File: config.mk
export PLATFORM = asap7
export DESIGN_NAME = start_done_ctrl
export DESIGN_NICKNAME = d
export VERILOG_FILES = /design/src/rtl/start_done_ctrl.sv
export SDC_FILE = /design/constraint.sdc
export NUM_CORES = 1
export LEC_CHECK = 0
export BUFFER_PORTS_ARGS = -buffer_cell BUFx2_ASAP7_75t_R
export CAP_MARGIN = 20
export CORE_MARGIN = 0.75
export CORE_UTILIZATION = 36
export CORNER = BC
export DETAILED_ROUTE_END_ITERATION = 8
export SKIP_LAST_GASP = 1
export SYNTH_ARGS = -nofsm -noshare
export SYNTH_HDL_FRONTEND = slang
export SYNTH_SLANG_ARGS = --single-unit
File: constraint.sdc
# times in ps, capacitances in fF
create_clock -name clk -period 250 [get_ports clk]
set_input_delay 25 -clock clk [delete_from_list [all_inputs] [get_ports clk]]
set_output_delay 25 -clock clk [all_outputs]
set_load 2 [all_outputs]
File: src/rtl/start_done_ctrl.sv
// -----------------------------------------------------------------------------
// start_done_ctrl
//
// Single-transaction command sequencer. A command word is accepted through an
// input valid/ready handshake and a one-cycle `start` pulse is issued in the
// same cycle. Exactly LATENCY cycles after the start cycle, a one-cycle `done`
// pulse is issued, and the captured word is presented on an output
// valid/ready handshake. The result is held until the downstream side
// accepts it.
//
// Parameters:
//   DATA_W   - command/result word width
//   LATENCY  - cycles from the start-high cycle to the done-high cycle (1..15)
//
// Ports:
//   clk        - clock, all logic on posedge
//   rst        - synchronous active-high reset
//   in_valid   - command present
//   in_ready   - block can accept a command (high only when idle)
//   in_data    - command word
//   start      - one-cycle pulse, first cycle of a transaction
//   done       - one-cycle pulse, LATENCY cycles after start
//   out_valid  - result available (done cycle and every held cycle)
//   out_ready  - downstream accepts the result
//   out_data   - captured command word of the current transaction
//   out_tag    - 4-bit sequence number, +1 per accepted command, wraps
//   busy       - high in every state except idle
//   txn_cnt    - count of completed output handshakes, wraps at 256
// -----------------------------------------------------------------------------
module start_done_ctrl #(
  parameter int DATA_W  = 8,
  parameter int LATENCY = 2
) (
  input  logic              clk,
  input  logic              rst,
  input  logic              in_valid,
  output logic              in_ready,
  input  logic [DATA_W-1:0] in_data,
  output logic              start,
  output logic              done,
  output logic              out_valid,
  input  logic              out_ready,
  output logic [DATA_W-1:0] out_data,
  output logic [3:0]        out_tag,
  output logic              busy,
  output logic [7:0]        txn_cnt
);

  localparam logic [2:0] IDLE  = 3'd0;
  localparam logic [2:0] START = 3'd1;
  localparam logic [2:0] WAIT  = 3'd2;
  localparam logic [2:0] DONE  = 3'd3;
  localparam logic [2:0] HOLD  = 3'd4;

  // The counter is loaded with LATENCY-1 on acceptance; it is examined in the
  // start cycle and in every wait cycle, so done lands LATENCY cycles later.
  localparam logic [3:0] CNT_LOAD = 4'(LATENCY - 1);

  logic [2:0] state;
  logic [2:0] state_nxt;
  logic [3:0] cnt;
  logic [3:0] cnt_nxt;
  logic       accept;
  logic       handshake;

  always_comb begin
    // NOTE: every variable gets a default before the case so that no path
    // leaves it unassigned; otherwise synthesis infers a latch.
    state_nxt = state;
    cnt_nxt   = cnt;
    accept    = 1'b0;
    handshake = 1'b0;
    case (state)
      IDLE: begin
        if (in_valid) begin
          accept    = 1'b1;
          cnt_nxt   = CNT_LOAD;
          state_nxt = START;
        end
      end
      START, WAIT: begin
        if (cnt == 4'd0) begin
          state_nxt = DONE;
        end else begin
          cnt_nxt   = cnt - 4'd1;
          state_nxt = WAIT;
        end
      end
      DONE: begin
        if (out_ready) begin
          handshake = 1'b1;
          state_nxt = IDLE;
        end else begin
          state_nxt = HOLD;
        end
      end
      HOLD: begin
        if (out_ready) begin
          handshake = 1'b1;
          state_nxt = IDLE;
        end
      end
      default: state_nxt = IDLE;
    endcase
  end

  // Outputs are registered by decoding the next state, so each flag is valid
  // in the same cycle the FSM enters the corresponding state. DONE is never
  // re-entered from itself, which keeps done to a single cycle, and START and
  // DONE are distinct states, so start and done can never coincide.
  always_ff @(posedge clk) begin
    if (rst) begin
      state     <= IDLE;
      cnt       <= 4'd0;
      in_ready  <= 1'b1;
      start     <= 1'b0;
      done      <= 1'b0;
      out_valid <= 1'b0;
      busy      <= 1'b0;
      out_data  <= '0;
      out_tag   <= 4'd0;
      txn_cnt   <= 8'd0;
    end else begin
      // NOTE: non-blocking assignments so every register samples pre-edge
      // values; blocking here would create order-dependent simulation races.
      state     <= state_nxt;
      cnt       <= cnt_nxt;
      in_ready  <= (state_nxt == IDLE);
      start     <= (state_nxt == START);
      done      <= (state_nxt == DONE);
      out_valid <= (state_nxt == DONE) || (state_nxt == HOLD);
      busy      <= (state_nxt != IDLE);
      if (accept) begin
        out_data <= in_data;
        out_tag  <= out_tag + 4'd1;
      end
      if (handshake) begin
        txn_cnt <= txn_cnt + 8'd1;
      end
    end
  end

endmodule

=== Word-level counts from Yosys, hierarchy flattened ===
Index checks and enable logic that the tools add are counted.

* RAM bits: 0
* ROM bits: 0
* Bits in latches: 0
* Memories: 0
* Input port bits: 12
* Bits in registers: 32

* Order comparisons: 0
* Reductions and logical operators: 9
* Add/subtract/negate cells: 3
* Div/mod/pow operators: 0
* Muxes and demuxes: 12
* Shifts and indexed selects: 0
* Bitwise operators: 0
* Multiply operators: 0
* Equal/unequal tests: 9

{| class="wikitable"
|+ Operators by type and width
! kind !! count
|-
| $pmux 3 s4 || 1
|-
| $eq 3x2->1 const B || 3
|-
| $mux 3 || 3
|-
| $add 8x1->8 const B || 1
|-
| $mux 4 || 2
|-
| $pmux 4 s2 || 1
|-
| $eq 3x1->1 const B || 2
|-
| $eq 3x3->1 const B || 2
|-
| $logic_not 3->1 || 2
|-
| $mux 1 || 5
|-
| $add 4x1->4 const B || 1
|-
| $logic_not 4->1 || 1
|-
| $ne 2x2->1 const B || 2
|-
| $reduce_or 2->1 || 2
|-
| $sub 4x1->4 const B || 1
|-
| $reduce_and 3->1 || 1
|-
| $reduce_bool 3->1 || 1
|-
| $reduce_bool 2->1 || 1
|-
| $logic_or 1x1->1 || 1
|}

=== Depth between registers and ports, before layout ===
Gate-level depths: netlist of the first run.

* Word-level depth: 5
* Mapped depth: 6
* Mapped depth without buffers: 5

=== Worst setup path before layout of the first run ===
OpenSTA, ideal clock, no wires.

* Path kind: register to register
* From: register state[2]
* To: register txn_cnt[6]
* Data arrival time: 157.6 ps
* Clock period less this slack: 172.6 ps
* Path slack: 77.4 ps
* Cell stages (with the launch flop): 6
* Cell sequence: DFFHQNx1 > INVx3 > OR4x2 > AOI21x1 > AND5x1 > AO21x2

* Word-level cells in the longest chain between the ends: 3

{| class="wikitable"
|+ Ends and longest elaborated chain
! element !! RTL line !! source
|-
| start, declared || 59 || <nowiki>logic [2:0] state;</nowiki>
|-
| start signal, assigned || 126 || <nowiki>state <= state_nxt;</nowiki>
|-
| $eq 3x3->1 / $eq 3x2->1 (equally long branches) || 73 || <nowiki>case (state)</nowiki>
|-
| $reduce_or 2->1 (no source line) (*) || -- ||
|-
| $mux 1 (*) || -- ||
|-
| end signal, assigned || 138 || <nowiki>txn_cnt <= txn_cnt + 8'd1;</nowiki>
|-
| end, declared || 46 || <nowiki>output logic [7:0] txn_cnt</nowiki>
|}

Mark *: on every way between the ends. The rest lies on a longest branch, timed or not.
A chain may end at the register's enable or synchronous reset.

=== Final worst setup path of the first run ===
* From: register state[1]
* To: register out_tag[2]

* Word-level cells in the longest chain between the ends: 2

{| class="wikitable"
|+ Ends and longest elaborated chain
! element !! RTL line !! source
|-
| $logic_not 3->1 || 73 ||
|-
| $mux 1 || 73 ||
|-
| end signal, assigned || 135 || <nowiki>out_tag <= out_tag + 4'd1;</nowiki>
|-
| end, declared || 44 || <nowiki>output logic [3:0] out_tag,</nowiki>
|}

Every way passes these cells.

==> summary.txt, run 1 <==
Status
  • Status: finished clean

Detailed routing
  • Post-DR vias/cell: 5.30
  • ANT nets after route: 0
  • M4 wirelength from detailed routing: around 30 µm
  • Vias: 1309
  • DRT iter0 DRCs: 11
  • Post-route DRC: 0
  • Per-cell routed wire length: about 1.4 µm
  • WL M3: roughly 150 µm
  • Final wirelength: ~340 µm
  • M2 WL: roughly 140 µm
  • DRT Pass-1 Iters: 2

Logic synthesis
  • Unique masters post-synth: 29
  • Post-synthesis async set-or-reset flop share: 0%
  • Number of synthesized register bits: 32
  • Sequential-to-total area share from yosys stat: a little under half
  • Gate Count Post-Synth: about 150
  • Net count after synthesis: roughly 170
  • Post-synth top flop: DFFHQNx1
  • Cell area after synthesis: 19.8 µm²
  • Syn. warnings: 1
  • Syn_area_per_cell: between 0.1 and 0.15 µm²

Finish
  • Fillers: between 200 and 300
  • Nets@finish: a little over 200
  • Finished Layout Cells: around 250
  • Core Util, Final: around 46%
  • Antenna diodes: 0
  • Ratio of cells with drive above 1 in the final layout: between 40% and 50%
  • Layout area overhead: 24.6%

Clock tree
  • Clock transition at path regs: roughly 23 ps
  • Htree depth: 2
  • Maximum clock path buffer count: 2
  • Root Driver: BUFx2
  • Post-CTS Setup Bufs: 0
  • Clock sinks: 32
  • Worst skew pair latency: 37 ps
  • CTS buffer count: 5
  • Hold_buf cts: 1
  • Resized Gates After CTS: 0
  • CTS tree: done

STA
  • RSZ-0062 raised after global routing: false
  • Worst setup margin: between 60 and 70 ps
  • Max transition margin: 82.1%
  • Crit share post-route: between 70 and 80%
  • Worst Skew: about 2.6 ps
  • Tmin final: roughly 180 ps
  • FMAX: 5430 MHz
  • Final TNS setup: 0 ps
  • Final setup fails: 0
  • Final Hold Viols: 0
  • Worst slew pin tran: around 57 ps
  • Fin. max-slew vios: 0

Global routing
  • GRT Util Overall: about 5.7%
  • First-pass GRT wire length: approximately 570 µm
  • Vias in the first global route: 1361
  • Largest net degree at the start of global routing: 25
  • GRT Residual Overflow: 0

Placement
  • Dpl hpwl: ~250 µm
  • I/O Buffers: 36
  • RD Place Congestion: around 0.50
  • Placed cell count: 238
  • Place WS: around 63 ps

Floorplanning
  • Starting Density: between 30 and 40%
  • # rows: 27
  • Top Ports: 37
  • Core area: between 50 and 60 µm²
  • Die Span X: about 8.9 µm
  • Die area: ~79 µm²
  • Die height: 8.91 µm

Worst hold path
  • Hold Crit Start: in_data[1]
  • Hold Path End: out_data[1]$_SDFFE_PP0P_
  • WHS Path Cells: 2
  • Hold WC Path Type: in -> reg

Power and ir drop
  • Worst VDD drop: between 0.004 and 0.005 V
  • Pwr/cell area: 29100 mW/mm²
  • Lkg Pwr: about 15 nW

Critical path
  • R2R Setup Slk: 66 ps
  • FF-to-FF path depth: 5
  • Worst reg2reg startpoint: state[1]$_SDFF_PP0_
  • Worst Path Required: roughly 280 ps
  • Arrival time at the worst endpoint: roughly 210 ps
  • Crit-path max FO: 11
  • Critical Path Start Type: register
  • Critical setup path kind: reg -> reg
  • R2r endpoint: out_tag[2]$_SDFFE_PP0P_
  • CP Capture Type: register

Flow run
  • Max cap viols: 0
where the power goes:
part	switching [mW]	internal (mW)
combinational	0.120	0.136
sequential	0.0290	0.274
clock	0.0678	0.0902
total	0.217	0.500
cell usage in the layout, fill, tap and decap left out, types with 2 or more instances in the layout:
master / instances
AND3x1: 9
AND4x1: 4
XNOR2x2: 5
NOR2x1: 3
BUFx2: 42
OAI21x1: 2
DFFHQNx1: 32
AOI21x1: 2
AND2x2: 7
INVx1: 31
AO21x1: 8
OA211x2: 8
NAND2x1: 5
OR3x1: 7
OR2x2: 10
BUFx12: 2
stage by stage:
step / power [mW] / hold slack, ps / instance area, µm²
2_1_floorplan: 0.520 / 19.7 / 19.8
3_3_place_gp: 0.565 / 39.1 / 23.6
3_5_place_dp: 0.569 / 39.4 / 23.6
4_1_cts: 0.722 / 4.54 / 24.6
5_1_grt: 0.743 / 2.54 / 24.6
6_report: 0.717 / 5.58 / 24.6
cell families after synthesis:
kind of cell	Yosys count	synth area share (%)
AOI/OAI and AO/OA	23	12.8
xor gates and xnor gates	6	4.87
buffers and inverters	38	9.45
DFF	32	47.2
and+or+nand+nor	54	25.6
registers in the layout, summed over array words and instances, names as in the netlist:
register	flops
out_tag	4
in_ready	1
done	1
txn_cnt	8
busy	1
start	1
cnt	4
out_valid	1
state	3
out_data	8
cell type report:
cell class	count	area, µm²	share of cell area (%)
sequential	32	9.33	37.9
multi-input combinational	83	8.56	34.8
timing repair buffer	38	2.78	11.3
tap	54	1.57	6.39
inverter	32	1.43	5.80
clock buffer	8	0.948	3.85
synth_stat cells (all sizes together) (2+ instances only):
master	instances	share of area (%)
AND2	7	3.1
AND3	10	4.5
AND4	5	2.7
AO21	9	4.1
AOI21	2	1.2
BUF	6	2.2
DFFHQN	32	47
INV	32	7.2
NAND2	5	2.2
NOR2	3	1.3
OA211	8	4.7
OAI21	2	1.2
OR2	10	4.4
OR3	9	4.3
OR4	2	1.1
XNOR2	5	4.1
how the worst max path moves through the flow:
stage,cells past startpoint,slack [ps],from,to
floorplan,5,77,state[2]$_SDFF_PP0_,txn_cnt[6]$_SDFFE_PP0P_
global placement,5,68,state[1]$_SDFF_PP0_,out_tag[2]$_SDFFE_PP0P_
detailed placement,5,63,state[1]$_SDFF_PP0_,out_tag[2]$_SDFFE_PP0P_
CTS,5,66,state[1]$_SDFF_PP0_,out_tag[2]$_SDFFE_PP0P_
global route,5,60,state[1]$_SDFF_PP0_,out_tag[2]$_SDFFE_PP0P_
finish,5,66,state[1]$_SDFF_PP0_,out_tag[2]$_SDFFE_PP0P_
worst max-delay path, stage by stage (launching register included):
cell	delay [ps]
DFFHQNx1	52
NAND2x1	16
OR3x1	44
OR3x1	29
XNOR2x2	22
AND2x2	14
routing by layer:
metal / GRT usage (%) / share of wire (%) / up-vias
M1: - / - / 570
M2: 11.7 / 42 / 652
M3: 11.3 / 45 / 63
M4: 2.79 / 8.8 / 24
M5: 2.09 / 4.4 / 0
M6: 0 / 0 / 0
M7: 0 / 0 / -
(Power assumes the default switching activity.)
==> run 2, diff against run 1 <==
--- a/config.mk
+++ b/config.mk
@@ -5,6 +5,7 @@
 export SDC_FILE = /design/constraint.sdc
 export NUM_CORES = 1
 export LEC_CHECK = 0
+export ABC_AREA = 1
 export BUFFER_PORTS_ARGS = -buffer_cell BUFx2_ASAP7_75t_R
 export CAP_MARGIN = 20
 export CORE_MARGIN = 0.75
==> constraint.sdc (replaced) <==
# times in ps, capacitances in fF
create_clock -name clk -period 150 [get_ports clk]
set_input_delay 15 -clock clk [delete_from_list [all_inputs] [get_ports clk]]
set_output_delay 15 -clock clk [all_outputs]
set_load 2 [all_outputs]
==> run 2 against run 1 <==
Effect of this change:
- the run now ends with setup timing unresolved
- design area is 22% higher
- area after synthesis is 15% higher
- critical path depth is 1 higher
- worst hold slack worse by 2.4 ps
- core utilization is 2.7 points higher
- non-clock buffer count is 27 higher
- die area is 12% higher
- sequential share of layout area is 6.9 points lower
- power is 81% higher
- fmax is 18% higher
- critical endpoint is now txn_cnt[0]$_SDFFE_PP0P_
- highest routed layer unchanged
==> summary.txt, run 2 <==
STA
  • Max transition margin: between 70% and 80%
  • Final setup fails: 9
  • Tmin final: ~160 ps
  • Fin. max-slew vios: 0
  • FMAX: around 6400 MHz
  • Crit share post-route: 104%
  • Final TNS setup: -35.9 ps
  • Final Hold Viols: 0
  • Worst Skew: 2.38 ps
  • RSZ-0062 raised after global routing: true
  • Worst slew pin tran: between 80 and 90 ps
  • Worst setup margin: -5.79 ps

Logic synthesis
  • Yosys top cell area share: 41.1%
  • Sequential-to-total area share from yosys stat: slightly above 40%
  • Gate Count Post-Synth: between 150 and 200
  • Number of synthesized register bits: 32
  • Largest family of logic cells by synthesized area: simple AND/OR/NAND/NOR gates
  • List of most frequent post-synthesis cells: 36 x INVx1, 32 x DFFHQNx1, 23 x NAND2x1, 20 x OA21x2
  • Net count after synthesis: about 190
  • XOR/XNOR Fraction of Synth Area: 4.30%
  • Top post-synthesis cells by area: DFFHQNx1 41%, OA21x2 9.0%, NAND2x1 8.9%
  • Simple-Gate Fraction of Synth Area: approximately a quarter
  • Syn_area_per_cell: about 0.13 µm²
  • Compound-Gate Fraction of Synth Area: 21.2%
  • Post-synthesis async set-or-reset flop share: 0%
  • Unique masters post-synth: 25
  • Most frequent cell after synthesis: INVx1
  • Syn. warnings: 1
  • Post-synth top flop: DFFHQNx1
  • Cell area after synthesis: 22.7 µm²
  • Cell taking the most area after synthesis: DFFHQNx1
  • Fraction of the mapped netlist area in adder cells: 0%

Floorplanning
  • Top Ports: 37
  • # rows: 29
  • Die height: 9.45 µm
  • Die Span X: roughly 9.4 µm
  • Core area: slightly above 60 µm²
  • Starting Density: 36.6%
  • Die area: just under 90 µm²

Critical path
  • Critical setup path kind: reg -> reg
  • Critical Path Start Type: register
  • CP Capture Type: register
  • Worst Path Required: around 180 ps
  • Crit-path max FO: 4
  • R2R Setup Slk: -6 ps
  • Arrival time at the worst endpoint: 185 ps

Placement
  • I/O Buffers: 36
  • RD Place Congestion: a little under 0.5
  • Placed cell count: about 280
  • Dpl hpwl: between 200 and 300 µm
  • Place WS: -9.68 ps

Finish
  • Layout area overhead: 32.3%
  • Finished Layout Cells: 305
  • Fillers: approximately 340
  • Core Util, Final: between 40% and 50%
  • Antenna diodes: 0
  • Top flop regs: out_data x8, txn_cnt x8
  • Ratio of cells with drive above 1 in the final layout: 45.3%
  • Most common cell after layout, fill and taps aside: BUFx2
  • Most frequent cells in the layout: 49 x BUFx2, 35 x INVx1, 32 x DFFHQNx1
  • Nets@finish: 259

Detailed routing
  • DRT iter0 DRCs: 10
  • ANT nets after route: 0
  • DRT Pass-1 Iters: 2
  • Final wirelength: ~380 µm
  • M4 wirelength from detailed routing: about 28 µm
  • Post-DR vias/cell: approximately 5.2
  • M2 WL: approximately 170 µm
  • Per-cell routed wire length: 1.24 µm
  • Highest routed layer: M5
  • Post-route DRC: 0
  • WL M3: approximately 160 µm
  • Vias: roughly 1600

Clock tree
  • Maximum clock path buffer count: 2
  • Worst skew pair latency: ~36 ps
  • CTS tree: done
  • Clock sinks: 32
  • CTS buffer count: 5
  • Root Driver: BUFx2
  • Clock transition at path regs: approximately 21 ps
  • Htree depth: 2

Status
  • Status: complete, but fails checks
  • Violated checks: setup timing

Power and ir drop
  • Lkg Pwr: 19.6 nW
  • Pwr Total: 1.30 mW
  • Pwr/cell area: between 40000 and 50000 mW/mm²
  • Worst VDD drop: between 0.01 and 0.015 V

Global routing
  • GRT Util Overall: about 5.7%
  • GRT Residual Overflow: 0
  • Vias in the first global route: between 1500 and 2000
  • First-pass GRT wire length: 658 µm
  • Largest net degree at the start of global routing: 16

Worst hold path
  • Hold WC Path Type: in -> reg

Flow run
  • Max cap viols: 0
==> run 2: critical path, stage by stage (launching register included) <==
cell	delay [ps]
DFFHQNx1	48
AND2x4	20
OA21x2	20
NAND2x2	14
BUFx6f	18
XOR2x1	19
NOR2x2	7
==> run 2: metrics by stage <==
| stage | hold WS (ps) | cell area [µm²] |
|---|---|---|
| finish | 3.15 | 30.1 |
| global route | 1.19 | 30.1 |
| CTS | 2.20 | 30.0 |
| detailed placement | 32.1 | 28.1 |
| global placement | 32.3 | 28.1 |
| floorplan | 20.6 | 22.8 |
==> run 2: report_power, final <==
part           switching (mW)  internal, mW  total (mW)
combinational           0.326         0.305       0.631
sequential             0.0346         0.454       0.488
clock                   0.105        0.0769       0.182
==> run 2: logic make-up (layout without fill, tap and decap cells) <==
logic type,Yosys count,count (layout)
buffers and inverters,42,109
flip-flops,32,32
XOR/XNOR,6,6
AO/OA/AOI/OAI,45,45
AND/OR/NAND/NOR,55,55
==> run 2: layer usage <==
metal | vias to the layer above | GRT usage, %
M1 | 687 | -
M2 | 819 | 13.1
M3 | 51 | 10.1
M4 | 17 | 2.64
M5 | 0 | 2.37
M6 | 0 | 0
M7 | - | 0
==> run 2: final timing paths <==
path                                start                  endpoint  cells past startpoint
hold reg to reg   txn_cnt[4]$_SDFFE_PP0P_   txn_cnt[4]$_SDFFE_PP0P_                      1
setup reg to reg      state[0]$_SDFF_PP0_   txn_cnt[0]$_SDFFE_PP0P_                      6
setup / recovery      state[0]$_SDFF_PP0_   txn_cnt[0]$_SDFFE_PP0P_                      6
hold / removal                 in_data[2]  out_data[2]$_SDFFE_PP0P_                      3
==> run 2: what timing repair did <==
item | 4_1_cts | 5_1_grt
endpoints found under the hold margin | 8 | 0
pin swaps | 3 | 2
gates resized for setup | 1 | 1
setup buffers | 5 | 1
hold buffers | 8 | 0
setup endpoints to repair | 9 | 22
==> run 2: layout make-up <==
cell class,count,area [µm²],share of cell area (%)
timing repair buffer,65,5.34,17.7
multi-input combinational,106,11.4,38.0
clock buffer,7,0.598,1.99
sequential,32,9.33,31.0
inverter,37,1.71,5.67
tap,58,1.69,5.62
==> run 3, diff against run 2 <==
--- a/config.mk
+++ b/config.mk
@@ -12,6 +12,7 @@
 export CORE_UTILIZATION = 36
 export CORNER = BC
 export DETAILED_ROUTE_END_ITERATION = 8
+export SETUP_SLACK_MARGIN = 20.0
 export SKIP_LAST_GASP = 1
 export SYNTH_ARGS = -nofsm -noshare
 export SYNTH_HDL_FRONTEND = slang
==> run 3 against run 2 <==
Effect of this change:
- the run still ends with setup timing unresolved
- first-iteration DRC count increased by 10%
- combinational power increased by 19%
- register-to-register slack about the same
- non-clock buffer count increased by 27
- sequential share of layout area decreased by 3.4 points
- cell count increased by 9.2%
- critical path depth increased by 1
- sequential cell count unchanged
- die area unchanged
- clock skew increased by 1.4 ps
- design area increased by 13%
- via count increased by 7.6%
- largest cell class unchanged
- highest routed layer unchanged
==> summary.txt, run 3 (same netlist as run 2, synthesis figures left out) <==
STA
  • FMAX: roughly 6400 MHz
  • Worst Skew: roughly 3.8 ps
  • Final Hold Viols: 0
  • WHS: between 1.5 and 2 ps
  • Worst slew pin tran: 45.2 ps
  • Worst setup margin: -5.47 ps
  • Max transition margin: 85.9%
  • Crit share post-route: 104%
  • Final setup fails: 11
  • Fin. max-slew vios: 0
  • Tmin final: roughly 160 ps
  • RSZ-0062 raised after global routing: true
  • Final TNS setup: -39.4 ps

Clock tree
  • Clock sinks: 32
  • CTS buffer count: 5
  • CTS tree: done
  • Clock transition at path regs: about 24 ps
  • Worst skew pair latency: 38 ps
  • Htree depth: 2
  • Maximum clock path buffer count: 2
  • Root Driver: BUFx2

Critical path
  • Worst Path Required: about 180 ps
  • Crit-path max FO: 7
  • Crit path cell chain: OAI21x1, BUFx3, NOR2x2, NAND2x1, BUFx3, OAI21x1, AOI21x1
  • Critical setup path kind: reg -> reg
  • Critical Path Start Type: register
  • Arrival time at the worst endpoint: 181 ps
  • CP Capture Type: register
  • CP Buf/Inv Count: 2
  • Crit-path max cell delay: ~51 ps
  • Slowest cell on crit path: DFFHQNx2
  • Delay-heaviest family, CP: flip-flops

Power and ir drop
  • Clock power frac: ~15%
  • Pwr/cell area: 42900 mW/mm²
  • Lkg Pwr: 24.7 nW
  • Pwr Total: around 1.5 mW
  • Switching part of the total: a little over a third
  • Pint: ~940 µW
  • Combinational share of power: between 50% and 60%
  • Worst VDD drop: between 0.01 and 0.015 V
  • Switch Pwr: a little over 500 µW
  • Sequential share of power: 33.9%

Detailed routing
  • Per-cell routed wire length: 1.24 µm
  • DRT iter0 DRCs: 11
  • DRT Pass-1 Iters: 2
  • ANT nets after route: 0
  • Post-DR vias/cell: 5.09
  • Final wirelength: around 410 µm
  • Vias: between 1500 and 2000
  • Post-route DRC: 0

Finish
  • Nets@finish: about 290
  • Top flop regs: out_data x8, txn_cnt x8
  • Fillers: roughly 360
  • Core Util, Final: 54.6%
  • Final instance area: between 30 and 40 µm²
  • Layout area overhead: 49.3%
  • Ratio of cells with drive above 1 in the final layout: between 50 and 60%
  • Antenna diodes: 0
  • Most frequent cells in the layout: 45 x BUFx3, 44 x BUFx2, 30 x DFFHQNx1
  • Most common cell after layout, fill and taps aside: BUFx3
  • Finished Layout Cells: approximately 330

Floorplanning
  • Die height: ~9.4 µm
  • # rows: 29
  • Core area: a little over 60 µm²
  • Die Span X: roughly 9.4 µm
  • Die area: slightly below 90 µm²
  • Top Ports: 37
  • Starting Density: a little over a third

Flow run
  • Max cap viols: 0

Placement
  • I/O Buffers: 36
  • RD Place Congestion: slightly above 0.5
  • Dpl cell area: around 29 µm²
  • Place WS: -9.02 ps
  • Placed cell count: 285
  • Dpl hpwl: around 290 µm

Status
  • Status: complete, but fails checks
  • Violated checks: setup timing

Global routing
  • First-pass GRT wire length: roughly 700 µm
  • GRT Residual Overflow: 0
  • Largest net degree at the start of global routing: 18
  • Vias in the first global route: approximately 1700
  • GRT Util Overall: a little over 6%

Worst hold path
  • Hold WC Path Type: in -> reg
-- run 3: changes by cell type in the layout (fill, tap and decap cells not counted), moves of 4 or more --
cell | previous run | this run
BUFx6f | 5 | 9
BUFx3 | 16 | 45
INVx1 | 35 | 25
NAND2x2 | 3 | 10
BUFx2 | 49 | 44
NAND2x1 | 21 | 14
INVx2 | 1 | 10
-- run 3: repair_timing --
item | in CTS | in global routing
pin swaps | 6 | 10
hold buffers | 8 | 1
setup buffers | 20 | 11
endpoints found under the hold margin | 8 | 1
endpoints found under the setup margin | 39 | 44
gates resized for setup | 10 | 21
-- run 3: worst paths after layout --
kind                           startpoint                  endpoint  slack [ps]  depth (start not counted)
setup / recovery      state[2]$_SDFF_PP0_       cnt[2]$_SDFFE_PP0P_          -5                          7
setup reg to reg      state[2]$_SDFF_PP0_       cnt[2]$_SDFFE_PP0P_          -5                          7
hold reg to reg   out_tag[3]$_SDFFE_PP0P_   out_tag[3]$_SDFFE_PP0P_          51                          3
hold / removal                 in_data[1]  out_data[1]$_SDFFE_PP0P_           2                          3
-- run 3: worst min-delay path, stage by stage --
cell and delay (ps):
BUFx2 10, BUFx2 12, OA21x2 15
-- run 3: metal layers --
| metal | routed length [µm] | vias up | track usage [%] |
|---|---|---|---|
| M7 | 0 | - | 0 |
| M6 | 0 | 0 | 0 |
| M5 | 19 | 0 | 3.10 |
| M4 | 29 | 21 | 2.32 |
| M3 | 195 | 50 | 11.8 |
| M2 | 168 | 882 | 13.2 |
| M1 | - | 741 | - |
-- run 3: layout make-up --
class / count / area, µm² / share of cell area [%]
tap: 58 / 1.69 / 4.98
multi-input combinational: 106 / 12.3 / 36.1
clock inverter: 1 / 0.0729 / 0.215
inverter: 37 / 1.87 / 5.50
clock buffer: 7 / 0.671 / 1.98
sequential: 32 / 9.36 / 27.6
timing repair buffer: 92 / 8.02 / 23.6
-- run 3: power by group through the flow --
stage                     Clock [mW]  Sequential [mW]  Combinational [mW]
final                          0.212            0.494               0.751
after global routing           0.228            0.498               0.788
after CTS                      0.217            0.494               0.711
after detailed placement           0            0.511               0.638
after global placement             0            0.511               0.637
after floorplan                    0            0.516               0.487
